`config.mk`:
```
export PLATFORM = asap7
export DESIGN_NAME = iter_sequencer_flat
export DESIGN_NICKNAME = d
export VERILOG_FILES = /design/src/rtl/iter_sequencer_pkg.sv /design/src/rtl/iter_sequencer_if.sv /design/src/rtl/iter_sequencer.sv /design/src/flat_wrapper.sv
export SDC_FILE = /design/constraint.sdc
export NUM_CORES = 1
export LEC_CHECK = 0
export BUFFER_PORTS_ARGS = -buffer_cell BUFx4_ASAP7_75t_R
export CORE_ASPECT_RATIO = 1.25
export CORE_MARGIN = 2
export CORE_UTILIZATION = 59
export CORNER = BC
export CTS_CLUSTER_SIZE = 10
export DETAILED_ROUTE_END_ITERATION = 16
export HOLD_SLACK_MARGIN = 15.0
export PLACE_DENSITY = 0.93
export SLEW_MARGIN = 20
export SYNTH_ARGS = -nofsm -noshare
export SYNTH_HDL_FRONTEND = slang
export SYNTH_SLANG_ARGS = --single-unit
```
`constraint.sdc`:
```
# times in ps, capacitances in fF
create_clock -name clk -period 510 [get_ports clk]
set_input_delay 76.5 -clock clk [delete_from_list [all_inputs] [get_ports clk]]
set_output_delay 76.5 -clock clk [all_outputs]
set_load 5 [all_outputs]
```
`src/rtl/iter_sequencer_pkg.sv`:
```
// Shared types and state encoding for the iteration sequencer.
package iter_seq_pkg;

    localparam int unsigned STATE_W = 2;

    localparam logic [STATE_W-1:0] ENC_IDLE = 2'd0;
    localparam logic [STATE_W-1:0] ENC_RUN  = 2'd1;
    localparam logic [STATE_W-1:0] ENC_FIN  = 2'd2;

    typedef enum logic [STATE_W-1:0] {
        IDLE = ENC_IDLE,
        RUN  = ENC_RUN,
        FIN  = ENC_FIN
    } state_t;

endpackage

```
`src/rtl/iter_sequencer_if.sv`:
```
// Control/status bundle between a sequence requester and the iteration sequencer.
interface iter_sequencer_if #(
    parameter int unsigned WIDTH = 6
) ();

    logic             start;
    logic [WIDTH-1:0] len;
    logic             en;
    logic             abort;
    logic             busy;
    logic             step;
    logic             last;
    logic [WIDTH-1:0] idx;
    logic             done;
    logic             aborted;

    modport master (
        output start, len, en, abort,
        input  busy, step, last, idx, done, aborted
    );

    modport slave (
        input  start, len, en, abort,
        output busy, step, last, idx, done, aborted
    );

endinterface

```
`src/rtl/iter_sequencer.sv`:
```
// Iteration sequencer: issues len_q gated step strobes per pass, one-shot or auto-reload.
module iter_sequencer
    import iter_seq_pkg::*;
#(
    parameter int unsigned WIDTH       = 6,
    parameter bit          AUTO_RELOAD = 1'b0
) (
    input  logic             clk,
    input  logic             rst,
    iter_sequencer_if.slave  bus
);

    state_t           state_q, state_d;
    logic [WIDTH-1:0] idx_q, idx_d;
    logic [WIDTH-1:0] len_q, len_d;
    logic             done_q, done_d;
    logic             aborted_q, aborted_d;

    logic             step_c;
    logic             at_last_c;

    // State, counter and pulse registers; synchronous reset wins over everything.
    always_ff @(posedge clk) begin
        if (rst) begin
            state_q   <= IDLE;
            idx_q     <= '0;
            len_q     <= '0;
            done_q    <= 1'b0;
            aborted_q <= 1'b0;
        end else begin
            state_q   <= state_d;
            idx_q     <= idx_d;
            len_q     <= len_d;
            done_q    <= done_d;
            aborted_q <= aborted_d;
        end
    end

    // Next-state, counter update and completion/abort pulse decode.
    always_comb begin
        state_d   = state_q;
        idx_d     = idx_q;
        len_d     = len_q;
        done_d    = 1'b0;
        aborted_d = 1'b0;

        step_c    = (state_q == RUN) & bus.en & ~bus.abort;
        at_last_c = (idx_q == (len_q - WIDTH'(1)));

        unique case (state_q)
            IDLE, FIN: begin
                // FIN is a single-cycle stop; both accept a new start.
                state_d = IDLE;
                if (bus.start) begin
                    if (bus.len != '0) begin
                        state_d = RUN;
                        len_d   = bus.len;
                        idx_d   = '0;
                    end else begin
                        // Empty request completes immediately with no steps.
                        state_d = FIN;
                        done_d  = 1'b1;
                    end
                end
            end
            RUN: begin
                if (bus.abort) begin
                    state_d   = IDLE;
                    idx_d     = '0;
                    aborted_d = 1'b1;
                end else if (bus.en) begin
                    if (at_last_c) begin
                        idx_d   = '0;
                        done_d  = 1'b1;
                        state_d = AUTO_RELOAD ? RUN : FIN;
                    end else begin
                        idx_d = idx_q + WIDTH'(1);
                    end
                end
            end
            default: begin
                state_d = IDLE;
                idx_d   = '0;
            end
        endcase
    end

    assign bus.busy    = (state_q == RUN);
    assign bus.step    = step_c;
    assign bus.last    = step_c & at_last_c;
    assign bus.idx     = idx_q;
    assign bus.done    = done_q;
    assign bus.aborted = aborted_q;

endmodule
```
`src/flat_wrapper.sv`:
```
// flat-port wrapper written by rule: the top's interface ports become plain ports
module iter_sequencer_flat import iter_seq_pkg::*;
#(
    parameter int unsigned WIDTH       = 6,
    parameter bit          AUTO_RELOAD = 1'b0
)
  (clk, rst, bus_start, bus_len, bus_en, bus_abort, bus_busy, bus_step, bus_last, bus_idx, bus_done, bus_aborted);
  iter_sequencer_if #(.WIDTH(WIDTH)) bus_i ();
  input  logic clk;
  input  logic rst;
  input wire logic [$bits(bus_i.start)-1:0] bus_start;
  input wire logic [$bits(bus_i.len)-1:0] bus_len;
  input wire logic [$bits(bus_i.en)-1:0] bus_en;
  input wire logic [$bits(bus_i.abort)-1:0] bus_abort;
  output wire logic [$bits(bus_i.busy)-1:0] bus_busy;
  output wire logic [$bits(bus_i.step)-1:0] bus_step;
  output wire logic [$bits(bus_i.last)-1:0] bus_last;
  output wire logic [$bits(bus_i.idx)-1:0] bus_idx;
  output wire logic [$bits(bus_i.done)-1:0] bus_done;
  output wire logic [$bits(bus_i.aborted)-1:0] bus_aborted;
  assign bus_i.start = bus_start;
  assign bus_i.len = bus_len;
  assign bus_i.en = bus_en;
  assign bus_i.abort = bus_abort;
  assign bus_busy = bus_i.busy;
  assign bus_step = bus_i.step;
  assign bus_last = bus_i.last;
  assign bus_idx = bus_i.idx;
  assign bus_done = bus_i.done;
  assign bus_aborted = bus_i.aborted;
  iter_sequencer #(.WIDTH(WIDTH), .AUTO_RELOAD(AUTO_RELOAD)) u_core (.clk(clk), .rst(rst), .bus(bus_i));
endmodule
```
=== After elaboration in Yosys (flattened, before gate mapping) ===
Index checks and enable logic that the tools add are counted.

* Flip-flop bits (word level): 16
* Bits of input ports: 11
* Output and inout bits: 11
* Logic and storage cells: 45

* Add/sub/neg operators: 2
* Equal/unequal tests: 7
* Muxes and demuxes: 19
* Bitwise logic cells: 5
* Reductions and logical operators: 7

{| class="wikitable"
|+ Operators with widths
! operator !! count
|-
| 6-bit 2-to-1 mux || 5
|-
| 6-bit case mux with 2 select lines || 1
|-
| 2-bit 2-to-1 mux || 5
|-
| 6-bit by 1-bit adder with 6-bit output (second input constant) || 1
|-
| 6-bit == test || 1
|-
| 1-bit 2-to-1 mux || 6
|-
| 3-bit AND reduction || 2
|-
| 6-bit nonzero test || 1
|-
| 6-bit by 1-bit subtractor with 6-bit output (second input constant) || 1
|-
| 2-bit case mux with 2 select lines || 1
|-
| 2-bit OR reduction || 2
|-
| 1-bit AND || 3
|-
| 3-bit by 2-bit != test with 1-bit output (second input constant) || 1
|-
| 3-bit != test (second input constant) || 1
|-
| 2-bit by 1-bit == test with 1-bit output (second input constant) || 1
|-
| 2-bit == test (second input constant) || 1
|-
| 2-bit logical NOT || 1
|-
| 2-bit by 1-bit != test with 1-bit output (second input constant) || 1
|-
| 2-bit != test (second input constant) || 1
|-
| 1-bit inverter || 2
|-
| 1-bit case mux with 2 select lines || 1
|-
| 2-bit AND reduction || 1
|}

=== Longest topological paths before layout ===
Gate-level depths: netlist (run 1).

* Depth in word-level cells: 6
* Depth in mapped cells: 6
* Mapped depth without buffers: 5

=== Worst setup path after synthesis (run 1) ===
No wires, ideal clock.

* Path type: reg2out
* From: reg u_core.idx_q[5], in the netlist u_core.bus.idx[5]
* To: out bus_last
* Data arrival time: 184.3 ps
* Data required time: 433.5 ps
* Setup slack: 249.2 ps
* Cell stages (with the launch flop): 6
* Path buffers: 0
* Cell sequence: DFFHQNx1 XNOR2x1 OR5x1 OA211x2 OR4x1 INVx1

* Longest elaborated chain between the ends: 2

{| class="wikitable"
|+ RTL lines
! element !! RTL line !! text
|-
| from (decl) || iter_sequencer.sv:14 || <nowiki>logic [WIDTH-1:0] idx_q, idx_d;</nowiki>
|-
| from (signal assigned) || iter_sequencer.sv:32 || <nowiki>idx_q <= idx_d;</nowiki>
|-
| 6-bit == test || iter_sequencer.sv:48 || <nowiki>at_last_c = (idx_q == (len_q - WIDTH'(1)));</nowiki>
|-
| 1-bit AND || iter_sequencer.sv:90 || <nowiki>assign bus.last = step_c & at_last_c;</nowiki>
|-
| to (decl) || flat_wrapper.sv:17 || <nowiki>output wire logic [$bits(bus_i.last)-1:0] bus_last;</nowiki>
|}

No other way between the ends.

=== Worst setup path in the final report (run 1) ===
Same ends and word-level chain as after synthesis.

==> results.md, run 1 <==
- Status: finished, final reports clean
- RSZ-0062 raised after global routing: no
- Crit start category: flop
- Sw frac: 0.2925
- Postcts setup bufs: 0
- Pre-CTS setup slack: ~230 ps
- Leakage: roughly 12 nW
- Fin. Hold Viols: 0
- Ant diodes: 0
- Sequential fraction of design power: 0.461
- Area growth syn-to-layout: 23.01%
- Hold slack: roughly 52 ps
- Min-Delay Path Class: input port to flop
- Deepest clock path buffer count: 2
- Syn Area/Cell: 0.1320 um2
- M3 WL post-DR: about 150 um
- Share of cells above drive strength 1: 0.5000
- Post-route design area: approximately 18 um2
- Peak fanout along the critical path: 4
- DR pass1 iterations: 2
- PwrDens: between 6000 and 7000 nW/um2
- Clock Power Share: 0.248
- Tcrit/Tclk final: 0.6213
- Net Switching: about 34 uW
- First-pass GRT wire length: 482 um
- Initial core utilization: 0.6434
- Gr usage total: 0.04728
- Synth top area share: 0.3272
- Via/cell ratio: approximately 6.2
- GPL Wtd Cong: 0.5269
- Clk_skew: between 2 and 2.5 ps
- DRC: 0
- Pin slew with the least headroom to its limit: around 58 ps
- Max-cap violations: 0
- Later-pin clock latency in the skew report: ~33 ps
- Worst-path clk slew: 21 ps
- CTS buffer count: 3
- Count of cell types in the netlist: 27
- Overflow after GRT: 0
- Port bufs: 21
- Hpwl dp: around 240 um
- Final ANT Viol Nets: 0
- Fin Setup TNS: 0 ps
- Arr. time, crit path: around 240 ps
- Max rail drop VDD: between 0.002 and 0.0025 V
- Core area: approximately 22 um2
- Routed wire length: approximately 290 um
- Register bit count reported by yosys: 16
- Pin count of the biggest net entering global routing: 11
- CTS tree: built
- Slew Limit Fails: 0
- Seq/Total Area, Yosys: 0.3272
- Crit path kind: flop to primary output
- # IOs: 22
- Fmax: 3156 MHz
- Most frequent cells in the layout: BUFx4, INVx1, OA211x2
- Placement Cell Area: around 17 um2
- Die Span Y: 9.496 um
- Number of global-route vias before repair: around 1100
- Synth top area cells: DFFHQNx1, OA211x2, XNOR2x1
- Post-CTS Resized: 0
- H-tree Lvls: 1
- Min Clock Period, post-route: 316.9 ps
- Cell count after synthesis: 108
- M4 wire len: between 30 and 40 um
- Die Area: between 70 and 80 um2
- Iter 0 DRT Violations: 16
- Via count: about 1000
- Setup crit end kind: primary output
- CP required: between 400 and 500 ps
- Final setup fails: 0
- CTS Root Cell: BUFx2
- Die W: roughly 8.4 um
- Post-synth net total: approximately 120
- Int Power: ~82 uW
- Commonest non-fill, non-tap cell in the layout: BUFx4
- Mapped cell area: ~14 um2
- Max_slew headroom: 0.8185
- Fillers: about 110
- CTS Sinks: 16
- CTS Hold Bufs: 0
- Synth warn: 1
- Slack of the critical path: roughly 190 ps
- Avg WL per Cell: ~1.7 um
- Sum of routed wire segments on M2: approximately 86 um
- Fin nets: about 140
- Cell taking the most area after synthesis: DFFHQNx1
- Comb power frac: 0.291
- Floorplan row count: 19
worst paths after layout:
path                          start                  to  slack (ps)  cells after the start
setup reg to reg  u_core.bus.idx[5]   u_core.bus.idx[2]         312                      5
hold / removal                  rst     u_core.bus.done          52                      2
setup / recovery  u_core.bus.idx[5]            bus_last         193                      6
hold reg to reg   u_core.state_q[1]  u_core.bus.aborted          60                      2
metal layers:
layer	part of all wire	global-route usage	vias up
M1	-	-	405
M2	0.30	0.07755	554
M3	0.51	0.1003	67
M4	0.13	0.02772	20
M5	0.065	0.02492	2
M6	0	0	0
M7	0	0	-
through the flow:
| step | utilization | instances | total power [mW] |
|---|---|---|---|
| after detailed placement | 0.7763 | 164 | 0.08850 |
| after floorplan | - | 108 | 0.08194 |
| after CTS | 0.7914 | 168 | 0.1154 |
| after global placement | 0.7763 | 164 | 0.08769 |
| after global routing | 0.7914 | 168 | 0.1184 |
| final | 0.7914 | 168 | 0.1153 |
synth_stat cells:
master     n
AND2x2     2
AND3x1     2
AND4x1     1
AO31x2     1
AOI21x1    3
BUFx2      1
BUFx3      1
BUFx6f     1
DFFHQNx1  16
INVx1     19
NAND2x1    6
NAND3x1    1
NOR2x1     3
NOR2x2     1
OA211x2   17
OA21x2     5
OA31x2     1
OR2x2      1
OR2x4      3
OR3x1      3
OR3x2      1
OR4x1      4
OR4x2      1
OR5x1      1
XNOR2x1    6
XNOR2x2    4
XOR2x2     3
power groups by stage:
stage	Clock (mW)	Combinational, mW	Sequential, mW
6_report	0.0286	0.0336	0.0532
5_1_grt	0.0302	0.0347	0.0534
4_1_cts	0.0286	0.0336	0.0532
3_5_place_dp	0	0.0334	0.0551
3_3_place_gp	0	0.0327	0.0550
2_1_floorplan	0	0.0277	0.0542
worst max-delay path: stages (launching register included):
cell      delay [ps]
DFFHQNx1          54
XNOR2x1           24
OR5x1             34
OA211x2           28
OR4x1             34
INVx1              9
BUFx4             22
logic make-up (layout without fill, tap and decap cells):
kind of cell | Yosys count | in the layout | synth area share
xor gates and xnor gates | 13 | 13 | 0.1524
buffers and inverters | 22 | 44 | 0.07975
and+or+nand+nor | 30 | 30 | 0.2096
AOI/OAI and AO/OA | 27 | 27 | 0.2311
DFF | 16 | 16 | 0.3272
area by class of cell:
cell class | count | area (um2) | share of cell area
clock buffers | 4 | 0.3353 | 0.01912
flip-flops and latches | 16 | 4.666 | 0.2660
inverters | 19 | 0.8311 | 0.04738
well taps | 38 | 1.108 | 0.06318
repair buffers | 21 | 2.143 | 0.1222
multi-input cells | 70 | 8.456 | 0.4821
sequential cells by signal, indices dropped and copies added, names as in the netlist:
signal              cells
u_core.bus.aborted      1
u_core.bus.done         1
u_core.bus.idx          6
u_core.len_q            6
u_core.state_q          2
(Power assumes the default switching activity.)
==> run 2, diff against run 1 <==
Settings changed: ABC_AREA set to 1, CORE_UTILIZATION 59 to 50, PLACE_DENSITY 0.93 to 0.85.
Clock period 510 ps to 260 ps, I/O delays scaled along.
==> run 2 against run 1 <==
Net effect:
- power rose by 110%
- global-route usage fell by 1.1 points
- register-to-register slack lost 260 ps
- critical path depth up 3
- clock power is 97% higher
- worst setup slack got worse by 180 ps
- non-clock buffer count up 5
- cell area increased by 11%
- first-iteration DRC count increased by 31%
==> results.md, run 2 <==
- Status: finished, final reports clean
- Mapped cell area: 15.50 um2 (+8.7%)
- Gr usage total: 0.03636 (-0.01092)
- Via count: 1023 (-2.4%)
- Share of cells above drive strength 1: 0.3882 (-0.1118)
- Area growth syn-to-layout: 25.49%
- Pin count of the biggest net entering global routing: 10 (-1)
- Seq/Total Area, Yosys: 0.3010 (-0.02616)
- Hold slack: 17.07 ps (-34.64 ps)
- Deepest clock path buffer count: 2 (unchanged)
- Cell count after synthesis: 126 (+17%)
- Fin. Hold Viols: 0 (unchanged)
- Synth top area share: 0.3010 (-0.02616)
- Via/cell ratio: 5.219 (-16%)
- Placement Cell Area: 18.56 um2 (+7.9%)
- Crit path kind: flop to primary output
- Synth cell count leaders: INVx1, DFFHQNx1, NOR2x1
- Worst reg-to-reg path cell count: 10 (+5)
- Final setup fails: 0 (unchanged)
- GPL Wtd Cong: 0.5087 (-3.5%)
- Placed Cells: 188 (+15%)
- Asr flop ratio synth: 0 (unchanged)
- Tcrit/Tclk final: 0.9681
- Die Area: 91.80 um2 (+15%)
- Overflow after GRT: 0 (unchanged)
- Initial core utilization: 0.5310 (-0.1124)
- Max rail drop VDD: 0.005573 V (+130%)
- Post-synth net total: 137 (+15%)
- Reg2Reg Capture Point: u_core.bus.idx[0]
- Worst Setup SP: u_core.len_q[1]
- Ant diodes: 0 (unchanged)
- First-pass GRT wire length: 432 um (-10%)
- CP required: 221 ps (-212 ps)
- Hpwl dp: 222 um (-8.0%)
- Top-count cell post-synth: INVx1
- Core area: 29.19 um2 (+32%)
- Register bit count reported by yosys: 16 (unchanged)
- CTS buffer count: 3 (unchanged)
- Synth warn: 1 (unchanged)
- Peak fanout along the critical path: 4 (unchanged)
- Die W: 8.979 um (+6.9%)
- Iter 0 DRT Violations: 21 (+5)
- Fmax: around 4000 MHz
- DRC: 0 (unchanged)
- Cell taking the most area after synthesis: DFFHQNx1
- Worst-path cell chain: BUFx6f -> XOR2x2 -> NAND2x1 -> NAND2x1 -> OAI21x1 -> NOR2x2 -> NAND3x2 -> INVx1 -> BUFx4
- Die Span Y: 10.22 um (+7.7%)
- Crit start category: flop
- PwrDens: 12180 nW/um2 (+85%)
- Setup crit end: bus_last
- Routed wire length: 249 um (-14%)
- Most common flop cell mapped by yosys: DFFHQNx1
- Count of cell types in the netlist: 26 (-3.7%)
- Synth top area cells: DFFHQNx1, NOR2x1, NAND2x1
- Leakage: 12.18 nW (+5.7%)
- Setup crit end kind: primary output
- Port bufs: 21 (unchanged)
- Critical path depth in cells: 9 (+3)
- Worst-path clk slew: 23 ps (about the same)
- Syn Area/Cell: 0.1230 um2 (-6.8%)
- Arr. time, crit path: 213 ps (-28 ps)
- Commonest non-fill, non-tap cell in the layout: BUFx4
- DR pass1 iterations: 2 (unchanged)
- Max stage delay on crit path: 56 ps (about the same)
- Later-pin clock latency in the skew report: 33 ps (about the same)
- # IOs: 22 (unchanged)
- Critical path buffers and inverters: 3 (+1)
- Finished Layout Cells: 196 (+17%)
- CTS Sinks: 16 (unchanged)
- Floorplan row count: 22 (+3)
- Post-route design area: 19.45 um2 (+11%)
- CTS tree: built
- Max-cap violations: 0 (unchanged)
- Fillers: 150 (+33%)
- Clk_skew: 2.830 ps (+0.4969 ps)
- Slowest CP cell: DFFHQNx2
- Fin nets: 164 (+15%)
- Min-Delay Path Class: input port to flop
- H-tree Lvls: 1 (unchanged)
- Most frequent cells in the layout: BUFx4, INVx1, DFFHQNx1
- Critical path's top delay family: flip-flops
- Slack of the critical path: 8.289 ps (-184.8 ps)
- Slew Limit Fails: 0 (unchanged)
- Max_slew headroom: 0.8108 (-0.007748)
- Pre-CTS setup slack: 34.05 ps (-198.5 ps)
- Worst R2R Setup Slack: 52 ps (-261 ps)
- Power, Total: 236.9 uW (+110%)
- CTS Root Cell: BUFx2
- Number of global-route vias before repair: 1029 (-2.9%)
- Min Clock Period, post-route: 251.7 ps
- Worst flop-to-flop path startpoint: u_core.len_q[1]
- CP dominant cell by count: NAND2x1
- Pin slew with the least headroom to its limit: 60.56 ps (+2.479 ps)
- Final ANT Viol Nets: 0 (unchanged)
- Avg WL per Cell: 1.270 um (-27%)
-- run 2: cell count changes after synthesis, moves of 4 or more --
cell / previous run / this run
AO21x1: 0 / 4
AOI21x1: 3 / 9
NAND2x1: 6 / 13
NOR2x1: 3 / 14
OA211x2: 17 / 2
OAI21x1: 0 / 6
XNOR2x1: 6 / 0
-- run 2: metal layers --
layer | global-route usage | vias to the layer above | wire (um)
M1 | - | 441 | -
M2 | 0.06039 | 526 | 85
M3 | 0.08117 | 43 | 132
M4 | 0.02306 | 13 | 24
M5 | 0.01102 | 0 | 7
M6 | 0 | 0 | 0
M7 | 0 | - | 0
-- run 2: final cells by class --
cell class	count	area [um2]	area share
clock buffers	4	0.3353	0.01724
repair buffers	26	2.639	0.1357
flip-flops and latches	16	4.680	0.2406
well taps	44	1.283	0.06597
inverters	24	1.210	0.06222
multi-input cells	82	9.302	0.4783
-- run 2: stage by stage --
step	util	setup TNS, ps
floorplan	-	0
global placement	0.6359	0
detailed placement	0.6359	0
CTS	0.6479	0
global route	0.6663	-0.02127
finish	0.6663	0
-- run 2: worst min path at each step --
stage,from,to,cells after the start
6_report,rst,u_core.bus.done,2
2_1_floorplan,bus_abort,u_core.bus.aborted,1
4_1_cts,rst,u_core.state_q[1],2
3_5_place_dp,u_core.state_q[1],u_core.bus.aborted,2
5_1_grt,rst,u_core.state_q[1],2
3_3_place_gp,u_core.state_q[1],u_core.bus.aborted,2
-- run 2: where the power goes --
group,total (mW),leakage [nW],switching (mW),internal [mW]
combinational,0.0766,9.31,0.0414,0.0352
clock,0.0562,0.217,0.0313,0.0249
sequential,0.104,2.65,0.00576,0.0984
-- run 2: timing repair --
action	in CTS	in global routing
resized for setup	1	1
setup buffers	0	4
endpoints found under the setup margin	1	1
pin swaps	0	2
hold buffers	0	0
-- run 2: logic make-up after synthesis --
| group | count (synthesis) | share of synthesized area |
|---|---|---|
| and+or+nand+nor | 48 | 0.3208 |
| buffers and inverters | 28 | 0.1072 |
| AOI/OAI and AO/OA | 25 | 0.1769 |
| DFF | 16 | 0.3010 |
| xor gates and xnor gates | 9 | 0.09407 |
==> run 3, diff against run 2 <==
Settings changed: RECOVER_POWER set to 100.
==> run 3 against run 2 <==
Net effect:
- clock power about the same
- die area unchanged
- non-clock buffer count unchanged
- cell count unchanged
- first-iteration DRC count unchanged
- sequential share of layout area increased by 0.054 points
- clock-buffer cell count unchanged
- critical path type unchanged
- largest power group unchanged
==> results.md, run 3 (synthesis results as in run 2) <==
- CTS tree: built
- Fmax: 3977 MHz (+0.11%)
- Area of the multi-input gates: 9.302 um2 (unchanged)
- Max stage delay on crit path: 56 ps (about the same)
- CTS Sinks: 16 (unchanged)
- Fin Setup TNS: 0 ps (unchanged)
- CTS Root Cell: BUFx2
- Via count: 1023 (unchanged)
- Max-cap violations: 0 (unchanged)
- H-tree Lvls: 1 (unchanged)
- Max_slew headroom: 0.8108 (unchanged)
- Final setup fails: 0 (unchanged)
- CTS buffer count: 3 (unchanged)
- Fillers: 153 (+2.0%)
- Commonest non-fill, non-tap cell in the layout: INVx1
- Overflow after GRT: 0 (unchanged)
- Area growth syn-to-layout: 25.21%
- Initial core utilization: 0.5310 (unchanged)
- Leakage: 12.11 nW (-0.55%)
- Share of cells above drive strength 1: 0.3750 (-0.01316)
- Most frequent cells in the layout: INVx1, BUFx4, DFFHQNx1
- Peak fanout along the critical path: 4 (unchanged)
- Deepest clock path buffer count: 2 (unchanged)
- GPL Wtd Cong: 0.5087 (unchanged)
- Later-pin clock latency in the skew report: 33 ps (about the same)
- Pin slew with the least headroom to its limit: 60.56 ps (unchanged)
- Worst-path cell chain: BUFx6f -> XOR2x2 -> NAND2x1 -> NAND2x1 -> OAI21x1 -> NOR2x2 -> NAND3x2 -> INVx1 -> BUFx4
- Reg area: 4.680 um2 (unchanged)
- Min Clock Period, post-route: 251.4 ps (-0.2655 ps)
- Fin. Hold Viols: 0 (unchanged)
- Worst-path clk slew: 23 ps (about the same)
- Via/cell ratio: 5.219 (unchanged)
- Gr usage total: 0.03636 (unchanged)
- # IOs: 22 (unchanged)
- Die W: 8.979 um (unchanged)
- CTS Hold Bufs: 0 (unchanged)
- Min-Delay Path Class: input port to flop
- Ant diodes: 0 (unchanged)
- Routed wire length: 249 um (unchanged)
- Final ANT Viol Nets: 0 (unchanged)
- Crit start category: flop
- DR pass1 iterations: 2 (unchanged)
- CP dominant cell by count: NAND2x1
- Hpwl dp: 222 um (unchanged)
- Slowest CP cell: DFFHQNx2
- Number of global-route vias before repair: 1029 (unchanged)
- PwrDens: 12190 nW/um2 (about the same)
- Clk_skew: 2.830 ps (unchanged)
- Max rail drop VDD: 0.005568 V (about the same)
- Status: finished, final reports clean
- Slack of the critical path: 8.554 ps (+0.2655 ps)
- Die Area: 91.80 um2 (unchanged)
- Tcrit/Tclk final: 0.9671 (-0.001021)
- Core area: 29.19 um2 (unchanged)
- DRC: 0 (unchanged)
- Floorplan row count: 22 (unchanged)
- Setup crit end kind: primary output
- Slew Limit Fails: 0 (unchanged)
- Pin count of the biggest net entering global routing: 10 (unchanged)
- Crit path kind: flop to primary output
- Iter 0 DRT Violations: 21 (unchanged)
- Die Span Y: 10.22 um (unchanged)
- First-pass GRT wire length: 432 um (unchanged)
- Arr. time, crit path: 212 ps (about the same)
- Pre-CTS setup slack: 34.05 ps (unchanged)
- RSZ-0062 raised after global routing: no
- CP required: 221 ps (about the same)
- Avg WL per Cell: 1.270 um (unchanged)
- Fin nets: 164 (unchanged)
- Port bufs: 21 (unchanged)
==> run 3: cell types whose count changed in the layout (fill, tap and decap cells not counted) <==
cell,before,now
INVx2,2,0
BUFx3,4,3
INVx1,20,22
BUFx2,3,4
==> run 3: critical path: cells and delay by family, from the launching register on <==
family	cells	cell delay [ps]
AND/OR/NAND/NOR	4	40
AO/OA/AOI/OAI	1	12
XOR/XNOR	1	24
buffers and inverters	3	47
flip-flops	1	56
==> run 3: final timing paths <==
kind                                           to  cells after the start            start  slack [ps]
worst max-delay path                     bus_last                      9  u_core.len_q[1]           9
worst min register to register    u_core.len_q[0]                      2  u_core.len_q[0]          55
worst max register to register  u_core.bus.idx[0]                     10  u_core.len_q[1]          51
worst min-delay path              u_core.bus.done                      2              rst          17
==> run 3: area by class of cell <==
cell class / instances / share of cell area
clock buffer: 4 / 0.01728
tap: 44 / 0.06612
inverter: 24 / 0.06086
multi-input combinational: 82 / 0.4793
sequential: 16 / 0.2412
timing repair buffer: 26 / 0.1352
==> run 3: metrics by stage <==
stage	util	power, mW	cells	hold slack, ps	cell area [um2]
final	0.6648	0.2366	196	17.07	19.41
after global routing	0.6648	0.2430	196	16.61	19.41
after global placement	0.6359	0.1787	188	53.48	18.56
after CTS	0.6479	0.2323	192	17.43	18.91
after floorplan	-	0.1686	126	39.01	15.50
after detailed placement	0.6359	0.1797	188	54.91	18.56
==> run 3: timing repair <==
item,CTS,global route
pin swaps,0,2
endpoints found under the setup margin,1,1
setup buffers,0,4
gates resized for setup,1,1
==> run 3: report_power, final <==
part	total [mW]	internal (mW)	leakage, nW	switching, mW
clock	0.0562	0.0249	0.217	0.0313
sequential	0.104	0.0984	2.65	0.00563
combinational	0.0764	0.0350	9.25	0.0414
total	0.237	0.158	12.1	0.0783
==> run 3: per-layer routing <==
layer / vias up / track usage / wire, um
M6: 0 / 0 / 0
M2: 526 / 0.06039 / 85
M1: 441 / - / -
M7: - / 0 / 0
M4: 13 / 0.02306 / 24
M3: 43 / 0.08117 / 132
M5: 0 / 0.01102 / 7
